<file path="src/rtl/dma_cpu_port.sv">
// CPU program port of an 8237A-style DMA controller: samples the bus pins,
// turns completed writes into one-cycle register strobes, serves reads, owns bytePtr.
module dma_cpu_port #(
    parameter int NCH = 4,
    parameter int AW  = 16
) (
    input  logic              CLK,
    input  logic              RESET,
    input  logic              CS_N,
    input  logic              IOR_N,
    input  logic              IOW_N,
    input  logic [3:0]        A,
    input  logic [7:0]        DB_IN,
    output logic [7:0]        DB_OUT,
    output logic              dbOe,
    input  logic              HLDA,
    input  logic [NCH*AW-1:0] currAddr,
    input  logic [NCH*AW-1:0] currWord,
    input  logic [7:0]        statusIn,
    input  logic [7:0]        tempIn,
    output logic [7:0]        wrData,
    output logic              wrHi,
    output logic [NCH-1:0]    wrAddr,
    output logic [NCH-1:0]    wrWord,
    output logic              wrCommand,
    output logic              wrMode,
    output logic              wrRequest,
    output logic              wrSingleMask,
    output logic              wrAllMask,
    output logic              clearMask,
    output logic              masterClear,
    output logic              statusRdClr,
    output logic              bytePtr
);

    logic          r_s1_cs_n, r_s1_ior_n, r_s1_iow_n;
    logic [3:0]    r_s1_a;
    logic [7:0]    r_s1_db;
    logic          r_s2_ior_n, r_s2_iow_n, r_s2_qrd;
    logic [3:0]    r_s2_a;
    logic          r_hold_vld;
    logic [3:0]    r_hold_a;
    logic [7:0]    r_hold_d;
    logic          r_bp;

    logic          w_qual, w_qrd, w_qwr;
    logic          w_commit, w_rd_done, w_bp_tog, w_bp_clr;
    logic [1:0]    w_wch;
    logic [AW-1:0] w_reg;
    logic [7:0]    w_rd_byte;

    assign w_qual    = !r_s1_cs_n && !HLDA && (r_s1_ior_n ^ r_s1_iow_n);
    assign w_qrd     = w_qual && !r_s1_ior_n;
    assign w_qwr     = w_qual && !r_s1_iow_n;
    assign w_commit  = !r_s2_iow_n && r_s1_iow_n && r_hold_vld;
    assign w_rd_done = !r_s2_ior_n && r_s1_ior_n && r_s2_qrd;
    assign w_bp_clr  = w_commit && (r_hold_a == 4'hC || r_hold_a == 4'hD);
    assign w_bp_tog  = (w_commit && !r_hold_a[3]) ^ (w_rd_done && !r_s2_a[3]);
    assign w_wch     = r_hold_a[2:1];
    assign bytePtr   = r_bp;

    always_comb begin
        w_reg     = r_s1_a[0] ? currWord[int'(r_s1_a[2:1])*AW +: AW]
                              : currAddr[int'(r_s1_a[2:1])*AW +: AW];
        w_rd_byte = 8'h00;
        if (!r_s1_a[3])
            w_rd_byte = r_bp ? w_reg[15:8] : w_reg[7:0];
        else if (r_s1_a == 4'h8)
            w_rd_byte = statusIn;
        else if (r_s1_a == 4'hD)
            w_rd_byte = tempIn;
    end

    always_ff @(posedge CLK) begin
        if (RESET) begin
            r_s1_cs_n    <= 1'b1;
            r_s1_ior_n   <= 1'b1;
            r_s1_iow_n   <= 1'b1;
            r_s1_a       <= 4'h0;
            r_s1_db      <= 8'h00;
            r_s2_ior_n   <= 1'b1;
            r_s2_iow_n   <= 1'b1;
            r_s2_qrd     <= 1'b0;
            r_s2_a       <= 4'h0;
            r_hold_vld   <= 1'b0;
            r_hold_a     <= 4'h0;
            r_hold_d     <= 8'h00;
            r_bp         <= 1'b0;
            DB_OUT       <= 8'h00;
            dbOe         <= 1'b0;
            wrData       <= 8'h00;
            wrHi         <= 1'b0;
            wrAddr       <= '0;
            wrWord       <= '0;
            wrCommand    <= 1'b0;
            wrMode       <= 1'b0;
            wrRequest    <= 1'b0;
            wrSingleMask <= 1'b0;
            wrAllMask    <= 1'b0;
            clearMask    <= 1'b0;
            masterClear  <= 1'b0;
            statusRdClr  <= 1'b0;
        end else begin
            r_s1_cs_n  <= CS_N;
            r_s1_ior_n <= IOR_N;
            r_s1_iow_n <= IOW_N;
            r_s1_a     <= A;
            r_s1_db    <= DB_IN;
            r_s2_ior_n <= r_s1_ior_n;
            r_s2_iow_n <= r_s1_iow_n;
            r_s2_qrd   <= w_qrd;
            r_s2_a     <= r_s1_a;

            // A hold is consumed by its commit and killed by HLDA or a read/write collision
            if (HLDA || (!r_s1_ior_n && !r_s1_iow_n) || w_commit)
                r_hold_vld <= 1'b0;
            if (w_qwr) begin
                r_hold_vld <= 1'b1;
                r_hold_a   <= r_s1_a;
                r_hold_d   <= r_s1_db;
            end

            dbOe <= w_qrd;
            if (w_qrd)
                DB_OUT <= w_rd_byte;

            wrHi         <= 1'b0;
            wrAddr       <= '0;
            wrWord       <= '0;
            wrCommand    <= 1'b0;
            wrMode       <= 1'b0;
            wrRequest    <= 1'b0;
            wrSingleMask <= 1'b0;
            wrAllMask    <= 1'b0;
            clearMask    <= 1'b0;
            masterClear  <= 1'b0;
            statusRdClr  <= w_rd_done && (r_s2_a == 4'h8);

            if (w_commit) begin
                wrData <= r_hold_d;
                if (!r_hold_a[3]) begin
                    wrHi <= r_bp;
                    if (r_hold_a[0])
                        wrWord[w_wch] <= 1'b1;
                    else
                        wrAddr[w_wch] <= 1'b1;
                end else begin
                    case (r_hold_a[2:0])
                        3'd0:    wrCommand    <= 1'b1;
                        3'd1:    wrRequest    <= 1'b1;
                        3'd2:    wrSingleMask <= 1'b1;
                        3'd3:    wrMode       <= 1'b1;
                        3'd5:    masterClear  <= 1'b1;
                        3'd6:    clearMask    <= 1'b1;
                        3'd7:    wrAllMask    <= 1'b1;
                        default: ;
                    endcase
                end
            end

            if (w_bp_clr)
                r_bp <= 1'b0;
            else if (w_bp_tog)
                r_bp <= ~r_bp;
        end
    end

endmodule

</file>
<file path="config.mk">
export PLATFORM = ihp-sg13g2
export DESIGN_NAME = dma_cpu_port
export DESIGN_NICKNAME = d
export VERILOG_FILES = /design/src/rtl/dma_cpu_port.sv
export SDC_FILE = /design/constraint.sdc
export NUM_CORES = 1
export LEC_CHECK = 0
export ABC_AREA = 1
export BUFFER_PORTS_ARGS = -buffer_cell sg13g2_buf_2
export CORE_ASPECT_RATIO = 1.2
export CORE_MARGIN = 18
export CORE_UTILIZATION = 45
export CTS_CLUSTER_SIZE = 7
export DETAILED_ROUTE_END_ITERATION = 7
export PLACE_DENSITY_LB_ADDON = 0.05
export SYNTH_ARGS = -nofsm -noshare
export SYNTH_HDL_FRONTEND = slang
export SYNTH_SLANG_ARGS = --single-unit
</file>
<file path="constraint.sdc">
create_clock -name CLK -period 1 [get_ports CLK]
set_input_delay 0.1 -clock CLK [delete_from_list [all_inputs] [get_ports CLK]]
set_output_delay 0.1 -clock CLK [all_outputs]
set_load 0.05 [all_outputs]
</file>
* Yosys cells after proc, flatten, opt, wreduce, memory -nomap -nowiden *
Cells that the tools add are included.

storage, ports and cells
  flip-flop bits (word level) = 69

cells by class
  shift-type cells = 2
  equality and inequality tests = 11
  muxes and demuxes = 16
  order comparisons = 2
  reductions and logical operators = 32
  bitwise logic cells = 6

operators with widths
  operator              number
  $shiftx A64 B7 Y16    2
  $mux W8               4
  $eq A4 B4 Y1 const B  5
  $mux W16              1
  $logic_and A1 B1 Y1   14
  $mux W1               10
  $eq A3 B3 Y1 const B  3
  $logic_not A1 Y1      8
  $reduce_or A4 Y1      2
  $eq A3 B2 Y1 const B  2
  $reduce_or A3 Y1      2
  $not A1 Y1            4
  $eq A3 B1 Y1 const B  1
  $logic_not A3 Y1      1
  $logic_or A1 B1 Y1    3
  $lt A2 B3 Y1 const B  1
  $demux W1 S2          1
  $ge A2 B1 Y1 const B  1
  $reduce_bool A2 Y1    1
  $reduce_or A2 Y1      1
  $xor A1 B1 Y1         2

* Logic depth before layout (Yosys ltp) *
Gate-level depths: netlist of run 1.

  depth after elaboration = 6
  mapped depth = 11
  depth with buffers taken out = 9

* Worst setup path after synthesis of run 1 *
Ideal clock, no wire load.

  path kind = register to register
  start point = reg r_s1_a[0]
  end point = reg DB_OUT[2]
  data arrival time = 847 ps
  cell stages (with the launch flop) = 8
  data required time = 875 ps
  clock period less this slack = 972 ps
  library setup time = 125 ps
  buffers on the path = 3
  path slack = 28 ps
  cells stage by stage = dfrbpq_1 > buf_16 > nor2_2 > buf_8 > nor2b_2 > buf_8 > a221oi_1 > a21oi_2

between the ends
  longest elaborated chain between the ends = 4
  elaborated cells on any way between the ends = 7

RTL lines
  element                 RTL line  text
  start, declared         37        logic [3:0] r_s1_a;
  start signal, assigned  79        r_s1_a <= 4'h0;
  start signal, assigned  107       r_s1_a <= A;
  $eq A4 B4 Y1            70        else if (r_s1_a == 4'hD)
  $mux W8                 70
  $mux W8                 68        else if (r_s1_a == 4'h8)
  $mux W8 *               66        if (!r_s1_a[3])
  end signal, assigned    125       DB_OUT <= w_rd_byte;
  end, declared           14        output logic [7:0] DB_OUT,

Mark *: on every way between the ends. The rest lies on a longest branch, timed or not.
A chain may end at the register's enable or synchronous reset.

* Worst setup path in the final report of run 1 *
  start point = reg r_s1_a[0]
  end point = reg DB_OUT[6]

The elaborated chain is that of the path after synthesis.

==> results of run 1 <==
[worst min-delay path by stage]
stage / start / to / slack (ns) / depth (start not counted)
2_1_floorplan: A[0] / r_s1_a[0]$_SDFF_PP0_ / 0.19 / 1
3_3_place_gp: DB_IN[7] / r_s1_db[7]$_SDFF_PP0_ / 0.25 / 2
3_5_place_dp: DB_IN[3] / r_s1_db[3]$_SDFF_PP0_ / 0.25 / 2
4_1_cts: statusIn[4] / DB_OUT[4]$_SDFFE_PP0P_ / 0.04 / 3
5_1_grt: statusIn[4] / DB_OUT[4]$_SDFFE_PP0P_ / 0.05 / 3
6_report: statusIn[4] / DB_OUT[4]$_SDFFE_PP0P_ / 0.06 / 3
[registers in the layout, summed over array words and instances, names as in the netlist, 4 cells and up]
name      flops
r_s2_a        4
r_hold_d      8
r_s1_a        4
r_s1_db       8
r_hold_a      4
wrWord        4
DB_OUT        8
wrData        8
wrAddr        4
[cell type report]
| class | count | area (um2) | area share |
|---|---|---|---|
| clock buffer | 17 | 749.3 | 0.06472 |
| clock inverter | 11 | 59.88 | 0.005172 |
| inverter | 44 | 274.0 | 0.02366 |
| multi-input combinational | 372 | 3476 | 0.3003 |
| sequential | 69 | 3386 | 0.2924 |
| tie | 69 | 500.8 | 0.04325 |
| timing repair buffer | 291 | 3132 | 0.2705 |
[layout by cell type, fill, tap and decap left out, types with 33 or more instances in the layout]
| cell type | n |
|---|---|
| nand2b_1 | 33 |
| a21oi_1 | 47 |
| nor2_1 | 36 |
| nand3_1 | 63 |
| inv_1 | 48 |
| buf_2 | 216 |
| nand2_1 | 62 |
| o21ai_1 | 37 |
| dfrbpq_1 | 66 |
| tiehi | 69 |
[per-layer routing]
layer / up-vias / track usage
Metal1: 2399 / -
Metal3: 84 / 0.1484
Metal5: - / 0
Metal4: 0 / 0.002024
Metal2: 1887 / 0.2537
[worst reg2reg max path, stage by stage, from the launching register on]
cell and delay [ns]:
dfrbpq_2 0.24, buf_1 0.10, nand2_2 0.07, buf_8 0.11, buf_16 0.08, nor2_2 0.05
nor3_2 0.05, a21oi_2 0.08, nand2_2 0.07, nand2_2 0.04, a21oi_2 0.04
[cells by family after synthesis]
logic type / share of synthesized area
xor+xnor: 0.003834
simple gates: 0.3003
compound gates: 0.1301
flops: 0.4464
other cells: 0.0009585
buf+inv: 0.1184
[where the power goes]
group / internal [uW] / switching [uW]
Clock: 2420 / 966
Sequential: 3780 / 21.8
Combinational: 448 / 376
Total: 6650 / 1360
[repair_timing]
action / in CTS / in global routing
endpoints found under the setup margin: 13 / 34
pin swaps: 14 / 34
resized for setup: 30 / 54
hold endpoints to repair: 16 / 0
setup buffers: 5 / 11
hold buffers: 16 / 0
[stage by stage]
step	setup TNS (ns)	cells	area [um2]	power, uW	hold slack [ns]
3_3_place_gp	-0.3506	813	9892	4515	0.2550
6_report	-0.09907	873	11580	8016	0.05977
5_1_grt	-0.7442	873	11580	8270	0.05049
3_5_place_dp	-0.6057	813	9892	4526	0.2545
2_1_floorplan	0	593	8065	4232	0.1901
4_1_cts	-0.1278	862	11170	8009	0.04422
==> flow_metrics.env, run 1 <==
export IMPL_status="finished with violations"
export IMPL_failed_checks="fanout limit, setup timing"
export IMPL_tapCellCount=0
export IMPL_avgSynthCellArea_um2=14.42
export IMPL_worstPathArrival_ns=1.21
export IMPL_gr_usage_all_layers=0.09770
export IMPL_synth_most_common_cell="nand2_1"
export IMPL_fin_ws_ns=-0.04104
export IMPL_drv_cap=0
export IMPL_wirelength_um=20230
export IMPL_final_max_slew_violation_count=0
export IMPL_crit_slowest_cell="dfrbpq_2"
export IMPL_final_setup_viol_count=6
export IMPL_endpoint="DB_OUT[6]$_SDFFE_PP0P_"
export IMPL_reg2reg_depth=10
export IMPL_grt_pass1_wl_um=29910
export IMPL_wl_metal3_um=8484
export IMPL_cts_sinks=69
export IMPL_r2r_setup_slack_ns=-0.04
export IMPL_syn_inst=525
export IMPL_yosysTopAreaCell="dfrbpq_1"
export IMPL_post_route_period_util=1.041
export IMPL_die_x_um=154.4
export IMPL_drtIter0Drc=215
export IMPL_place_hpwl_um=16190
export IMPL_drv_fanout=1
export IMPL_critical_path_depth=10
export IMPL_dieArea_um2=27500
export IMPL_yosysUniqueCellTypes=28
export IMPL_yosys_top_cells_area="dfrbpq_1 (45%), nand3_1 (7.5%), nand2_1 (7.3%)"
export IMPL_vias=4370
export IMPL_drive_above_1_share=0.3700
export IMPL_antenna_found_initial=0
export IMPL_cts_clk_slew_worst_paths_ns=0.03
export IMPL_synth_top_area_share=0.4464
export IMPL_r2r_start="r_s1_a[0]$_SDFF_PP0_"
export IMPL_cts_buffer_depth=2
export IMPL_ys_flop_type="dfrbpq_1"
export IMPL_path_delay_family="buffers and inverters"
export IMPL_globalplace_congestion=0.5884
export IMPL_cp_startpoint="r_s1_a[0]$_SDFF_PP0_"
export IMPL_fin_worst_skew_ns=0.005866
export IMPL_total_leakage_power_uw=0.3968
export IMPL_io_pins=197
export IMPL_synthTopCellsByCount="nand2_1 (76), dfrbpq_1 (69), nand3_1 (63), a21oi_1 (54), nor2_1 (43)"
export IMPL_synth_yosys_seq_area_share=0.4464
export IMPL_synth_seq_cells=69
export IMPL_initial_utilization=0.4585
export IMPL_top_layer="Metal4"
export IMPL_dpl_worst_slack_ns=-0.1267
export IMPL_drc=0
export IMPL_num_rows=37
export IMPL_io_buffers=196
export IMPL_coreArea_um2=16510
export IMPL_die_h_um=178.1
export IMPL_grt_max_degree=17
export IMPL_clock_latency_ns=0.29
export IMPL_drt_metal2_wl_um=11360
export IMPL_final_util=0.7011
export IMPL_root_buffer="buf_8"
export IMPL_dr_wl_metal4_um=394
export IMPL_wl_per_cell_um=23.18
export IMPL_grt_pass1_vias=4577
export IMPL_critPathRequiredTime_ns=1.17
export IMPL_p_per_area_nw_per_um2=692.4
export IMPL_cts_buffers=17
export IMPL_start_kind="register"
export IMPL_cp_num_buf_inv=3
export IMPL_worst_path_most_repeated_cell="nand2_2"
export IMPL_cts_tree="built"
export IMPL_postRouteAntennaNets=0
export IMPL_via_per_inst=5.006
export IMPL_antenna_cells=0
export IMPL_h_tree_depth=4
export IMPL_grt_overflow=0
export IMPL_finalNetCount=1026
export IMPL_final_hold_violation_count=0
export IMPL_critPathMaxStageDelay_ns=0.24
export IMPL_cp_cell_sequence="buf_1 -> nand2_2 -> buf_8 -> buf_16 -> nor2_2 -> nor3_2 -> a21oi_2 -> nand2_2 -> nand2_2 -> a21oi_2"
export IMPL_relSlewSlack=0.9211
export IMPL_end_kind="register"
export IMPL_fmax_mhz=960.6
export IMPL_firstDrtPassIters=4
export IMPL_syn2layout_area_growth_pct=52.91
export IMPL_grt_setup_unrepaired="yes"
export IMPL_ys_warn_count=1
export IMPL_syn_cell_area_um2=7571
export IMPL_crit_fanout=8
export IMPL_tightest_slew_ns=0.1979
export IMPL_period_minus_slack_ns=1.041
export IMPL_path_class="reg -> reg"
export IMPL_peakVddDrop_mv=20.89
export IMPL_hold_path_class="in -> reg"
export IMPL_r2r_end="DB_OUT[6]$_SDFFE_PP0P_"
export IMPL_nFillCells=837
Note: power is estimated with default switching activity, not from simulation.
==> run 2: changes to the inputs <==
Settings changed: ABC_AREA 1 to 0, CORE_UTILIZATION 45 to 53.
Clock period 1 ns to 1.3 ns, I/O delays scaled along.
==> run 2 against run 1 <==
Effect of this change: first-iteration DRC count decreased by 3.7%; setup slack improved by 0.18 ns; sequential share of layout area increased by 4.1 points; clock power decreased by 56%; cell area decreased by 12%; synthesized area decreased by 3.3%; highest routed layer unchanged; the flow finishes with violations (fanout limit); hold slack improved by 0.033 ns; die area decreased by 14%; register-to-register slack improved by 0.18 ns; largest power group unchanged; sequential cell count unchanged; non-clock buffer count decreased by 41; critical path depth decreased by 3.
==> flow_metrics.env, run 2 <==
export IMPL_status="finished with violations"
export IMPL_failed_checks="fanout limit"
export IMPL_ys_flop_type="dfrbpq_1"
export IMPL_placed_area_um2=9440
export IMPL_via_per_inst=5.025
export IMPL_critPathRequiredTime_ns=1.48
export IMPL_grt_pass1_vias=3792
export IMPL_crit_fanout=8
export IMPL_synthTopCellsByCount="dfrbpq_1 (69), nand2_1 (47), nor2_1 (42), mux2_1 (39)"
export IMPL_place_inst=669
export IMPL_drive_above_1_share=0.3296
export IMPL_globalplace_congestion=0.6323
export IMPL_reg2reg_depth=7
export IMPL_final_cell_mix="buf_2 (200), tiehi (69), dfrbpq_1 (68), nand2_1 (47), nor2_1 (42)"
export IMPL_place_hpwl_um=14190
export IMPL_min_to="wrHi$_SDFF_PP0_"
export IMPL_final_cell_area_um2=10160
export IMPL_drv_cap=0
export IMPL_drtIter0Drc=207
export IMPL_r2r_start="r_s1_a[1]$_SDFF_PP0_"
export IMPL_finalNetCount=866
export IMPL_hold_path_class="in -> reg"
export IMPL_cp_num_buf_inv=2
export IMPL_tightest_slew_ns=0.2131
export IMPL_fin_worst_skew_ns=0.002438
export IMPL_grt_setup_unrepaired="no"
export IMPL_clock_latency_ns=0.32
export IMPL_nFillCells=595
export IMPL_p_comb_frac=0.109
export IMPL_postRouteAntennaNets=0
export IMPL_p_per_area_nw_per_um2=489.1
export IMPL_fin_cells=713
export IMPL_path_delay_family="buffers and inverters"
export IMPL_vias=3583
export IMPL_path_class="reg -> reg"
export IMPL_final_max_slew_violation_count=0
export IMPL_crit_slowest_cell="dfrbpq_1"
export IMPL_cp_cell_sequence="buf_2 -> buf_1 -> mux2_1 -> nor2_1 -> nor4_1 -> nor2b_1 -> a221oi_1"
export IMPL_worstPathArrival_ns=1.35
export IMPL_relSlewSlack=0.9150
export IMPL_num_rows=33
export IMPL_grt_pass1_wl_um=25260
export IMPL_synth_yosys_seq_area_share=0.4618
export IMPL_swShare=0.1581
export IMPL_root_buffer="buf_4"
export IMPL_clkPwrFrac=0.303
export IMPL_grt_max_degree=17
export IMPL_io_buffers=196
export IMPL_ys_warn_count=1
export IMPL_tapCellCount=0
export IMPL_drc=0
export IMPL_end_kind="register"
export IMPL_avgSynthCellArea_um2=18.39
export IMPL_cp_startpoint="r_s1_a[1]$_SDFF_PP0_"
export IMPL_critPathMaxStageDelay_ns=0.25
export IMPL_total_leakage_power_uw=0.2665
export IMPL_min_path_cells=3
export IMPL_finalSetupTns_ns=0
export IMPL_syn_cell_area_um2=7319
export IMPL_syn2layout_area_growth_pct=38.75
export IMPL_period_minus_slack_ns=1.164
export IMPL_final_setup_viol_count=0
export IMPL_synth_seq_cells=69
export IMPL_antenna_found_initial=0
export IMPL_antenna_cells=0
export IMPL_yosysUniqueCellTypes=37
export IMPL_cts_sinks=69
export IMPL_h_tree_depth=4
export IMPL_fmax_mhz=858.9
export IMPL_wl_per_cell_um=23.56
export IMPL_min_from="RESET"
export IMPL_cts_clk_slew_worst_paths_ns=0.03
export IMPL_die_x_um=143.3
export IMPL_cts_buffer_depth=2
export IMPL_die_h_um=164.7
export IMPL_grt_overflow=0
export IMPL_pwr_share_seq=0.588
export IMPL_syn_inst=398
export IMPL_post_route_period_util=0.8956
export IMPL_cts_tree="built"
export IMPL_coreArea_um2=13290
export IMPL_r2r_end="DB_OUT[3]$_SDFFE_PP0P_"
export IMPL_cts_buffers=17
export IMPL_final_hold_violation_count=0
export IMPL_initial_utilization=0.5506
export IMPL_p_int_uw=4181
export IMPL_synth_most_common_cell="dfrbpq_1"
export IMPL_start_kind="register"
export IMPL_yosys_top_cells_area="dfrbpq_1 (46%), mux2_1 (9.7%), mux4_1 (6.2%)"
export IMPL_firstDrtPassIters=4
export IMPL_layout_commonest_cell="buf_2"
export IMPL_r2r_setup_slack_ns=0.14
export IMPL_yosysTopAreaCell="dfrbpq_1"
export IMPL_power_switching_uw=785.1
export IMPL_synth_top_area_share=0.4618
export IMPL_dieArea_um2=23600
export IMPL_wirelength_um=16800
export IMPL_gr_usage_all_layers=0.09789
export IMPL_peakVddDrop_mv=6.115
export IMPL_io_pins=197
export IMPL_drv_fanout=1
-- run 2: repair_timing --
item                                    4_1_cts  5_1_grt
endpoints found under the setup margin        0        2
resized for setup                             0        1
setup buffers                                 0        0
hold buffers                                 16        0
endpoints found under the hold margin        16        0
-- run 2: per-layer routing --
metal	share of wire	vias to the layer above	track usage	wire length (um)
Metal5	0	-	0	0
Metal4	0.019	0	0	320
Metal3	0.43	62	0.1521	7225
Metal2	0.55	1514	0.2497	9249
Metal1	-	2007	-	-
-- run 2: stage by stage --
step	setup slack [ns]	total power [uW]	hold WS (ns)	util
final	0.1357	4967	0.09279	0.7640
after global routing	0.03155	5144	0.07570	0.7640
after CTS	0.08556	4994	0.07820	0.7639
after detailed placement	0.09508	3452	0.2582	0.7102
after global placement	0.1130	3443	0.2540	0.7102
after floorplan	0.2820	3261	0.1887	-
-- run 2: cell families after synthesis --
family                 share of synthesized area
flip-flops                                0.4618
AO/OA/AOI/OAI                            0.08477
XOR/XNOR                                0.001983
AND/OR/NAND/NOR                           0.2112
other                                  0.0009916
buffers and inverters                    0.08007
multiplexers                              0.1591
-- run 2: worst max path at each step --
stage          cells past startpoint  slack (ns)                     end
2_1_floorplan                      6        0.28  DB_OUT[2]$_SDFFE_PP0P_
3_3_place_gp                       7        0.11  DB_OUT[4]$_SDFFE_PP0P_
3_5_place_dp                       7         0.1  DB_OUT[3]$_SDFFE_PP0P_
4_1_cts                            7        0.09  DB_OUT[3]$_SDFFE_PP0P_
5_1_grt                            7        0.03  DB_OUT[3]$_SDFFE_PP0P_
6_report                           7        0.14  DB_OUT[3]$_SDFFE_PP0P_
-- run 2: area by class of cell --
cell class / count / area, um2 / share of cell area
sequential: 69 / 3382 / 0.3330
multi-input combinational: 287 / 3346 / 0.3295
timing repair buffer: 250 / 2419 / 0.2382
tie: 69 / 500.8 / 0.04931
clock buffer: 17 / 391.9 / 0.03859
clock inverter: 11 / 59.88 / 0.005896
inverter: 10 / 56.25 / 0.005539
-- run 2: tightest hold or removal path: cells and delay by family --
| family | cells | cell delay, ns |
|---|---|---|
| buffers and inverters | 1 | 0.11 |
| AND/OR/NAND/NOR | 2 | 0.15 |
-- run 2: power by group through the flow --
stage	clock network [uW]	logic, uW	registers, uW
2_1_floorplan	0	309	2950
3_3_place_gp	0	497	2950
3_5_place_dp	0	505	2950
4_1_cts	1540	536	2920
5_1_grt	1640	586	2920
6_report	1500	543	2920
==> run 3: changes to the inputs <==
Settings changed: CORE_ASPECT_RATIO 1.2 to 1.5.
==> run 3 against run 2 <==
Effect of this change: the flow still finishes with violations (fanout limit); first-iteration DRC count decreased by 24%; sequential cell count did not move; final cell count decreased by 0.42%; power up 22%; combinational power shrank 1%; critical endpoint is now DB_OUT[5]$_SDFFE_PP0P_.
==> flow_metrics.env, run 3 (same netlist as run 2, synthesis figures left out) <==
export IMPL_holdWs_ns=0.1098
export IMPL_syn2layout_area_growth_pct=42.54
export IMPL_dieArea_um2=23740
export IMPL_multi_input_area_um2=3351
export IMPL_h_tree_depth=4
export IMPL_layout_commonest_cell="buf_2"
export IMPL_drive_above_1_share=0.3324
export IMPL_drv_cap=0
export IMPL_p_comb_frac=0.089
export IMPL_tightest_slew_ns=0.2528
export IMPL_drtIter0Drc=158
export IMPL_antenna_cells=0
export IMPL_post_route_period_util=0.9195
export IMPL_power_switching_uw=952.0
export IMPL_cts_tree="built"
export IMPL_fmax_mhz=836.6
export IMPL_wl_per_cell_um=24.96
export IMPL_postRouteAntennaNets=0
export IMPL_vias=3710
export IMPL_drv_fanout=1
export IMPL_root_buffer="buf_8"
export IMPL_seq_area_um2=3380
export IMPL_finalSetupTns_ns=0
export IMPL_cts_buffer_depth=2
export IMPL_io_buffers=196
export IMPL_p_per_area_nw_per_um2=579.0
export IMPL_wirelength_um=17720
export IMPL_num_rows=37
export IMPL_place_hpwl_um=14580
export IMPL_initial_utilization=0.5479
export IMPL_grt_setup_unrepaired="no"
export IMPL_fin_worst_skew_ns=0.003988
export IMPL_peakVddDrop_mv=4.186
export IMPL_nFillCells=564
export IMPL_period_minus_slack_ns=1.195
export IMPL_total_leakage_power_uw=0.2631
export IMPL_die_h_um=179.9
export IMPL_firstDrtPassIters=4
export IMPL_start_kind="register"
export IMPL_clkPwrFrac=0.427
export IMPL_crit_fanout=8
export IMPL_final_hold_violation_count=0
export IMPL_grt_pass1_wl_um=26630
export IMPL_status="finished with violations"
export IMPL_globalplace_congestion=0.6234
export IMPL_cts_buffers=17
export IMPL_clock_latency_ns=0.29
export IMPL_failed_checks="fanout limit"
export IMPL_p_total_uw=6041
export IMPL_cts_sinks=69
export IMPL_place_inst=666
export IMPL_fin_ws_ns=0.1047
export IMPL_worstPathArrival_ns=1.36
export IMPL_antenna_found_initial=0
export IMPL_p_int_uw=5088
export IMPL_io_pins=197
export IMPL_final_cell_mix="buf_2 (206), dfrbpq_1 (69), tiehi (69), nand2_1 (47), nor2_1 (42)"
export IMPL_hold_path_class="in -> reg"
export IMPL_dpl_worst_slack_ns=0.1019
export IMPL_fin_cells=710
export IMPL_finalNetCount=863
export IMPL_final_setup_viol_count=0
export IMPL_pwr_share_seq=0.484
export IMPL_cts_setup_buffers=0
export IMPL_grt_overflow=0
export IMPL_critPathRequiredTime_ns=1.47
export IMPL_path_class="reg -> reg"
export IMPL_die_x_um=132.0
export IMPL_cts_clk_slew_worst_paths_ns=0.03
export IMPL_grt_max_degree=17
export IMPL_relSlewSlack=0.8992
export IMPL_end_kind="register"
export IMPL_final_max_slew_violation_count=0
export IMPL_coreArea_um2=13360
export IMPL_grt_pass1_vias=3919
export IMPL_tapCellCount=0
export IMPL_gr_usage_all_layers=0.1049
export IMPL_swShare=0.1576
export IMPL_via_per_inst=5.225
export IMPL_drc=0
## run 3: cell types whose count changed in the layout (fill, tap and decap cells not counted)
cell      before  now
buf_2        200  206
buf_4          3    1
buf_16         0   16
buf_1         27   23
buf_8         21    2
dfrbpq_1      68   69
nand2b_2       1    2
dfrbpq_2       1    0
nand2b_1       8    7
## run 3: stage by stage
stage          cell area [um2]    util
2_1_floorplan             7813       -
3_3_place_gp              9355  0.7003
3_5_place_dp              9355  0.7003
4_1_cts                  10430  0.7804
5_1_grt                  10430  0.7809
6_report                 10430  0.7809
## run 3: final timing paths
kind / start / end / slack, ns / cells past startpoint
worst min register to register: r_s2_ior_n$_SDFF_PP1_ / statusRdClr$_SDFF_PP0_ / 0.26 / 1
worst min-delay path: RESET / wrHi$_SDFF_PP0_ / 0.11 / 3
worst max register to register: r_s1_a[2]$_SDFF_PP0_ / DB_OUT[5]$_SDFFE_PP0P_ / 0.10 / 6
worst max-delay path: r_s1_a[2]$_SDFF_PP0_ / DB_OUT[5]$_SDFFE_PP0P_ / 0.10 / 6
## run 3: area by class of cell
type                            count  share of cell area
Sequential cell                    69              0.3240
Multi-Input combinational cell    287              0.3212
Timing Repair Buffer              247              0.2238
Clock buffer                       17             0.07183
Tie cell                           69             0.04800
Clock inverter                     11            0.005739
Inverter                           10            0.005391
## run 3: critical path, cell delays in order (launching register included)
cell and delay, ns:
dfrbpq_1 0.26, buf_2 0.18, buf_2 0.17, mux2_1 0.19
o21ai_1 0.09, or4_1 0.11, nand3_1 0.07
## run 3: power by group through the flow
| stage | Clock [uW] | Combinational, uW | Sequential (uW) |
|---|---|---|---|
| 2_1_floorplan | 0 | 309 | 2950 |
| 3_3_place_gp | 0 | 483 | 2950 |
| 3_5_place_dp | 0 | 496 | 2950 |
| 4_1_cts | 2630 | 527 | 2920 |
| 5_1_grt | 2710 | 578 | 2920 |
| 6_report | 2580 | 535 | 2920 |
## run 3: timing repair
item,4_1_cts,5_1_grt
hold buffers,16,0
endpoints found under the setup margin,0,2
gates resized for setup,0,2
endpoints found under the hold margin,16,0
## run 3: routing by layer
metal   vias to the layer above  track usage  wire, um
Metal1                     2006            -         -
Metal5                        -            0        44
Metal3                       86       0.1510      7394
Metal4                        2     0.003073       456
Metal2                     1616       0.2854      9828
